## config.mk

```make
export PLATFORM = ihp-sg13g2
export DESIGN_NAME = cpu_flat
export DESIGN_NICKNAME = d
export VERILOG_FILES = /design/src/rtl/cpu_if.sv /design/src/rtl/cpu.sv /design/src/flat_wrapper.sv
export SDC_FILE = /design/constraint.sdc
export NUM_CORES = 2
export LEC_CHECK = 0
export BUFFER_PORTS_ARGS = -buffer_cell sg13g2_buf_2
export CORE_MARGIN = 25
export CORE_UTILIZATION = 55
export DETAILED_ROUTE_END_ITERATION = 10
export GPL_TIMING_DRIVEN = 0
export PLACE_DENSITY = 0.74
export REMOVE_ABC_BUFFERS = 1
export SLEW_MARGIN = 5
export SYNTH_ARGS = -nofsm -noshare
export SYNTH_HDL_FRONTEND = slang
export SYNTH_SLANG_ARGS = --single-unit
```

## constraint.sdc

```tcl
create_clock -name clk -period 6.2 [get_ports clk]
set_input_delay 0.31 -clock clk [delete_from_list [all_inputs] [get_ports clk]]
set_output_delay 0.31 -clock clk [all_outputs]
set_load 0.05 [all_outputs]
```

## src/rtl/cpu_if.sv

```systemverilog
// Program-memory fetch bus between the interpreter core and its ROM.
// The ROM answers a window request one clock after it sees the address.
interface cpu_if #(
   parameter int unsigned MEM_DEPTH = 4
);
   logic [MEM_DEPTH:0] mem_addr;
   logic [3:0]         mem_extra;
   logic [127:0]       mem_data;
   logic               mem_error;

   modport master (
      output mem_addr,
      output mem_extra,
      input  mem_data,
      input  mem_error
   );

   modport slave (
      input  mem_addr,
      input  mem_extra,
      output mem_data,
      output mem_error
   );
endinterface

```

## src/rtl/cpu.sv

```systemverilog
// WebAssembly bytecode interpreter: FETCH/EXEC/HALT loop over a 16-byte fetch window,
// typed 64-bit operand stack, reports top of stack or a trap code when it stops.
module cpu #(
   parameter int unsigned MEM_DEPTH   = 4,
   parameter int unsigned STACK_DEPTH = 16
) (
   input  logic        clk,
   input  logic        reset,
   cpu_if.master       mem,
   output logic [63:0] result,
   output logic [1:0]  result_type,
   output logic        result_empty,
   output logic [3:0]  trap
);

   localparam int unsigned PcW  = MEM_DEPTH + 1;
   localparam int unsigned SpW  = $clog2(STACK_DEPTH + 1);
   localparam int unsigned IdxW = (STACK_DEPTH > 1) ? $clog2(STACK_DEPTH) : 1;

   localparam logic [1:0] TyI32 = 2'd0;
   localparam logic [1:0] TyI64 = 2'd1;

   localparam logic [3:0] TrapRun       = 4'd0;
   localparam logic [3:0] TrapEnd       = 4'd1;
   localparam logic [3:0] TrapUnreach   = 4'd2;
   localparam logic [3:0] TrapIllegal   = 4'd3;
   localparam logic [3:0] TrapOverflow  = 4'd4;
   localparam logic [3:0] TrapUnderflow = 4'd5;
   localparam logic [3:0] TrapMem       = 4'd6;
   localparam logic [3:0] TrapType      = 4'd7;

   localparam logic [7:0] OpUnreach  = 8'h00;
   localparam logic [7:0] OpNop      = 8'h01;
   localparam logic [7:0] OpEnd      = 8'h0B;
   localparam logic [7:0] OpReturn   = 8'h0F;
   localparam logic [7:0] OpDrop     = 8'h1A;
   localparam logic [7:0] OpI32Const = 8'h41;
   localparam logic [7:0] OpI64Const = 8'h42;
   localparam logic [7:0] OpI32Add   = 8'h6A;
   localparam logic [7:0] OpI64Add   = 8'h7C;

   typedef enum logic [1:0] {StFetch, StExec, StHalt} state_e;

   state_e         state_q;
   logic [PcW-1:0] pc_q;
   logic [SpW-1:0] sp_q;

   logic [63:0] stack_val  [STACK_DEPTH];
   logic [1:0]  stack_type [STACK_DEPTH];

   function automatic logic [7:0] win_byte(input logic [127:0] win, input int idx);
      return win[127 - 8 * idx -: 8];
   endfunction

   assign mem.mem_addr  = pc_q;
   assign mem.mem_extra = 4'd10;

   // Signed LEB128 immediate following the opcode byte.
   logic [7:0]  opcode;
   logic [7:0]  leb_byte;
   logic [63:0] leb_val;
   logic [3:0]  leb_len;
   logic        leb_ok;
   int          leb_max;

   always_comb begin
      opcode   = win_byte(mem.mem_data, 0);
      leb_max  = (opcode == OpI64Const) ? 10 : 5;
      leb_byte = '0;
      leb_val  = '0;
      leb_len  = '0;
      leb_ok   = 1'b0;
      for (int i = 0; i < 10; i++) begin
         if (!leb_ok && i < leb_max) begin
            leb_byte = win_byte(mem.mem_data, i + 1);
            for (int k = 0; k < 7; k++) begin
               if (7 * i + k < 64) leb_val[7 * i + k] = leb_byte[k];
            end
            if (!leb_byte[7]) begin
               leb_ok  = 1'b1;
               leb_len = 4'(i + 1);
               if (leb_byte[6]) leb_val = leb_val | (~64'd0 << (7 * (i + 1)));
            end
         end
      end
   end

   logic [IdxW-1:0] idx_top;
   logic [IdxW-1:0] idx_sec;
   logic [63:0]     top_val;
   logic [63:0]     sec_val;
   logic [1:0]      top_type;
   logic [1:0]      sec_type;

   assign idx_top  = IdxW'(sp_q - SpW'(1));
   assign idx_sec  = IdxW'(sp_q - SpW'(2));
   assign top_val  = stack_val[idx_top];
   assign sec_val  = stack_val[idx_sec];
   assign top_type = stack_type[idx_top];
   assign sec_type = stack_type[idx_sec];

   logic            stack_full;
   logic [3:0]      ex_trap;
   logic            ex_end;
   logic [3:0]      ex_len;
   logic            ex_push;
   logic [IdxW-1:0] ex_idx;
   logic [63:0]     ex_val;
   logic [1:0]      ex_type;
   logic [SpW-1:0]  ex_sp;
   logic            wr_en;

   assign stack_full = (sp_q == SpW'(STACK_DEPTH));

   always_comb begin
      ex_trap = TrapRun;
      ex_end  = 1'b0;
      ex_len  = 4'd1;
      ex_push = 1'b0;
      ex_idx  = IdxW'(sp_q);
      ex_val  = '0;
      ex_type = TyI32;
      ex_sp   = sp_q;
      case (opcode)
         OpUnreach: ex_trap = TrapUnreach;
         OpNop:     ex_len  = 4'd1;
         OpEnd, OpReturn: ex_end = 1'b1;
         OpDrop: begin
            if (sp_q == '0) ex_trap = TrapUnderflow;
            else            ex_sp   = sp_q - SpW'(1);
         end
         OpI32Const, OpI64Const: begin
            ex_len  = leb_len + 4'd1;
            ex_push = 1'b1;
            ex_sp   = sp_q + SpW'(1);
            if (opcode == OpI32Const) begin
               ex_val  = {32'd0, leb_val[31:0]};
               ex_type = TyI32;
            end else begin
               ex_val  = leb_val;
               ex_type = TyI64;
            end
            // Unterminated immediate within its length limit is malformed code.
            if (!leb_ok)         ex_trap = TrapIllegal;
            else if (stack_full) ex_trap = TrapOverflow;
         end
         OpI32Add, OpI64Add: begin
            ex_push = 1'b1;
            ex_idx  = idx_sec;
            ex_sp   = sp_q - SpW'(1);
            if (opcode == OpI32Add) begin
               ex_type = TyI32;
               ex_val  = {32'd0, sec_val[31:0] + top_val[31:0]};
            end else begin
               ex_type = TyI64;
               ex_val  = sec_val + top_val;
            end
            if (sp_q < SpW'(2))                                ex_trap = TrapUnderflow;
            else if (top_type != ex_type || sec_type != ex_type) ex_trap = TrapType;
         end
         default: ex_trap = TrapIllegal;
      endcase
   end

   assign wr_en = (state_q == StExec) && !mem.mem_error && (ex_trap == TrapRun) && ex_push;

   always_ff @(posedge clk) begin
      if (wr_en) begin
         stack_val[ex_idx]  <= ex_val;
         stack_type[ex_idx] <= ex_type;
      end
   end

   always_ff @(posedge clk or negedge reset) begin
      if (!reset) begin
         state_q      <= StFetch;
         pc_q         <= '0;
         sp_q         <= '0;
         result       <= '0;
         result_type  <= TyI32;
         result_empty <= 1'b1;
         trap         <= TrapRun;
      end else begin
         case (state_q)
            StFetch: state_q <= StExec;
            StExec: begin
               if (mem.mem_error) begin
                  trap    <= TrapMem;
                  state_q <= StHalt;
               end else if (ex_trap != TrapRun) begin
                  trap    <= ex_trap;
                  state_q <= StHalt;
               end else if (ex_end) begin
                  if (sp_q == '0) begin
                     result       <= '0;
                     result_type  <= TyI32;
                     result_empty <= 1'b1;
                  end else begin
                     result       <= top_val;
                     result_type  <= top_type;
                     result_empty <= 1'b0;
                  end
                  trap    <= TrapEnd;
                  state_q <= StHalt;
               end else begin
                  pc_q    <= pc_q + PcW'(ex_len);
                  sp_q    <= ex_sp;
                  state_q <= StFetch;
               end
            end
            default: state_q <= StHalt;
         endcase
      end
   end

endmodule

```

## src/flat_wrapper.sv

```systemverilog
// flat-port wrapper written by rule: the top's interface ports become plain ports
module cpu_flat 
#(
   parameter int unsigned MEM_DEPTH   = 4,
   parameter int unsigned STACK_DEPTH = 16
)
  (clk, reset, result, result_type, result_empty, trap, mem_mem_addr, mem_mem_extra, mem_mem_data, mem_mem_error);
  cpu_if #(.MEM_DEPTH(MEM_DEPTH)) mem_i ();
  input  logic clk;
  input  logic reset;
  output logic [63:0] result;
  output logic [1:0] result_type;
  output logic result_empty;
  output logic [3:0] trap;
  output wire logic [$bits(mem_i.mem_addr)-1:0] mem_mem_addr;
  output wire logic [$bits(mem_i.mem_extra)-1:0] mem_mem_extra;
  input wire logic [$bits(mem_i.mem_data)-1:0] mem_mem_data;
  input wire logic [$bits(mem_i.mem_error)-1:0] mem_mem_error;
  assign mem_mem_addr = mem_i.mem_addr;
  assign mem_mem_extra = mem_i.mem_extra;
  assign mem_i.mem_data = mem_mem_data;
  assign mem_i.mem_error = mem_mem_error;
  cpu #(.MEM_DEPTH(MEM_DEPTH), .STACK_DEPTH(STACK_DEPTH)) u_core (.clk(clk), .reset(reset), .mem(mem_i), .result(result), .result_type(result_type), .result_empty(result_empty), .trap(trap));
endmodule
```

==> impl_metrics.tcl <==
set metrics [dict create \
    status "finished, violations left" \
    violations "max-fanout violations" \
    post-synth-top-count-cell "dfrbpq_1" \
    post-route-min-period_ns 6.09 \
    yosys.area.top_type "dfrbpq_1" \
    fp.dieH_um 519 \
    antenna_found_initial 2 \
    io_pins 211 \
    numCtsBuffers 190 \
    grtUsageTotal 0.150 \
    post-route-period-util 0.983 \
    wire_per_inst_um 41.6 \
    avgSynthCellArea_um2 19.0 \
    cts_tree "built" \
    final-instance-count-excl-fill 7884 \
    pre_cts_slack_ns -2.41 \
    fillers 10400 \
    cts_root_buf "buf_16" \
    wl_mm 328 \
    synth_area_leaders "dfrbpq_1, mux4_1, o21ai_1, nand2_1, a21oi_1" \
    hold_path_class "primary input to flip-flop" \
    grt_pass1_wl_mm 459 \
    ys_seq_area_frac 0.454 \
    finish.net_count 8001 \
    post-place-cells 7660 \
    skew_ns 0.0185 \
    tapCellCount 0 \
    slew_headroom 0.667 \
    cellLeakagePower_uw 6.01 \
    drt_iter0_markers 5763 \
    grt_pass1_vias 53200 \
    clock_sinks 1121 \
    ys.flop_type "dfrbpq_1" \
    drt-vias-per-instance 7.25 \
    peakVddDrop_v 0.00364 \
    yosysWarnings 1 \
    final-setup-viol-count 0 \
    ant_nets 0 \
    crit_required_ns 6.48 \
    gr-total-overflow 0 \
    drc_errors 0 \
    area_delta_synth_final_pct 11.8 \
    row_count 123 \
    p_per_area_nw_per_um2 127 \
    max_freq_ghz 0.164 \
    start_util 0.555 \
    firstDrtPassIters 7 \
    startpoint_type "flip-flop" \
    hold_viol_final 0 \
    finalMaxSlewViolations 0 \
    synth_top_area_share 0.454 \
    tightest_slew_ns 0.834 \
    core_area_um2 218000 \
    dpl.hpwl_mm 253 \
    synth-seq-cells 1121 \
    cp.arrival_ns 6.37 \
    worstSetupPathType "flip-flop to flip-flop" \
    htree_num_levels 5 \
    port_buffers 158 \
    fin_ws_ns 0.106 \
    synth.distinct_cells 43 \
    path_max_fanout 8 \
    clk_pin_slew_ns 0.03 \
    drv_fanout 1 \
    critPathCaptureType "flip-flop" \
    vias 57200 \
    hold_buffers 0 \
    grt_setup_unrepaired "false" \
    dieWidth_um 519 \
    syn_inst 6364 \
    cap_violations 0 \
    finalPower_uw 17100 \
    layout-drive-gt1-share 0.0591 \
    timing.hold.ws_ns 0.111 \
    grt_max_degree 17 \
    syn_area_um2 121000 \
    ys_top_cells_by_count "dfrbpq_1, nand2_1, o21ai_1, mux4_1, a21oi_1" \
    cts_buffer_depth 4 \
    clock_latency_ns 0.42 \
    dieArea_um2 269000 \
    gp_congestion 0.479 \
]
[cells in the final DEF (no fill, tap or decap), types with 8 or more instances in the layout]
cell      count
nor2_2        8
buf_4        13
nor2_1      409
buf_2       186
nand2_1     968
a21oi_1     443
tiehi      1042
dfrbpq_1   1121
nor2b_1      39
a221oi_1     83
or3_1        11
nand3_1      63
nor4_1       13
inv_1       151
o21ai_1     882
nand2b_1     66
a21oi_2      22
mux2_1      184
buf_1       831
nand3b_1     14
xor2_1       50
mux4_1      477
buf_16      204
xnor2_1      91
a22oi_1     207
nand2_2       8
nor3_1       67
or2_1        45
and2_1       73
nand4_1      24
and3_1       12
a21o_1       38
[through the flow]
stage | TNS, ns | instance area, um2 | utilization
after floorplan | - | 118000 | -
after global placement | - | 119000 | 0.548
after detailed placement | -1490.20 | 126000 | 0.577
after CTS | 0 | 135000 | 0.621
after global routing | 0 | 135000 | 0.621
final | 0 | 135000 | 0.621
[power by group]
group	total (uW)	switching [uW]	internal (uW)
Combinational	179	146	32.0
Sequential	9770	0.621	9770
Clock	7190	2400	4790
[state kept, by name, indices dropped and copies added (netlist names)]
signal               cells
u_core.result_empty      1
u_core.stack_val      1024
u_core.sp_q              5
u_core.mem.mem_addr      5
u_core.result_type       1
u_core.trap              3
u_core.state_q           2
u_core.result           64
u_core.stack_type       16
[area by class of cell]
class                           instances  area [um2]  area share
Antenna cell                            1        5.44   0.0000403
Multi-Input combinational cell       4325       54500       0.404
Clock buffer                          204        9250      0.0685
Timing Repair Buffer                 1034        8000      0.0592
Tie cell                             1046        7590      0.0562
Clock inverter                          1        5.44   0.0000403
Sequential cell                      1121       54900       0.406
Inverter                              152         831     0.00615
[routing by layer]
layer,GRT usage,up-vias,wire [um]
Metal1,-,26000,-
Metal2,0.345,27300,145000
Metal3,0.240,3688,144000
Metal4,0.0254,163,35500
Metal5,0.00277,-,2690
[cell families (layout without fill, tap and decap cells)]
logic type      count (synthesis)  in the layout  synth area share
simple gates                 1847           1847             0.121
compound gates               1676           1676             0.135
flops                        1121           1121             0.454
buf+inv                       916           1391            0.0942
mux                           661            661             0.178
xor+xnor                      141            141            0.0169
other cells                     2           1047          0.000120
[repair_timing]
item                       in CTS  in global routing
setup buffers                  15                  5
pin swaps                       8                  2
setup endpoints to repair    1106                502
gates resized for setup        25                 22
[path summary, 6_finish.rpt]
kind,start,cells past startpoint,end,slack (ns)
worst min register to register,u_core.state_q[0]$_DFF_PN0_,1,u_core.state_q[0]$_DFF_PN0_,0.24
worst min-delay path,mem_mem_error,3,u_core.trap[1]$_DFFE_PN0P_,0.11
max in group asynchronous,reset,5,u_core.mem.mem_addr[3]$_DFFE_PN0P_,5.04
min in group asynchronous,reset,2,u_core.result[0]$_DFFE_PN0P_,0.50
worst max-delay path,u_core.sp_q[3]$_DFFE_PN0P_,23,u_core.stack_val[10][63]$_DFFE_PP_,0.11
worst max register to register,u_core.sp_q[3]$_DFFE_PN0P_,23,u_core.stack_val[10][63]$_DFFE_PP_,0.11
[critical path, stage by stage, from the launching register on]
cell and delay (ns):
dfrbpq_1 0.17, buf_1 0.18, buf_1 0.26, buf_1 0.27, inv_1 0.07, buf_1 0.27, buf_1 0.43, buf_1 0.39
nor2_1 0.23, buf_1 0.39, nand2_1 0.10, a22oi_1 0.10, or2_1 0.14, a221oi_1 0.56, xnor2_1 0.64, nor2_1 0.13
a221oi_1 0.40, nand4_1 0.20, nand3_1 0.10, o21ai_1 0.13, mux2_1 0.19, buf_1 0.20, buf_1 0.23, a22oi_1 0.13
Power figures use the tool's default switching activity.
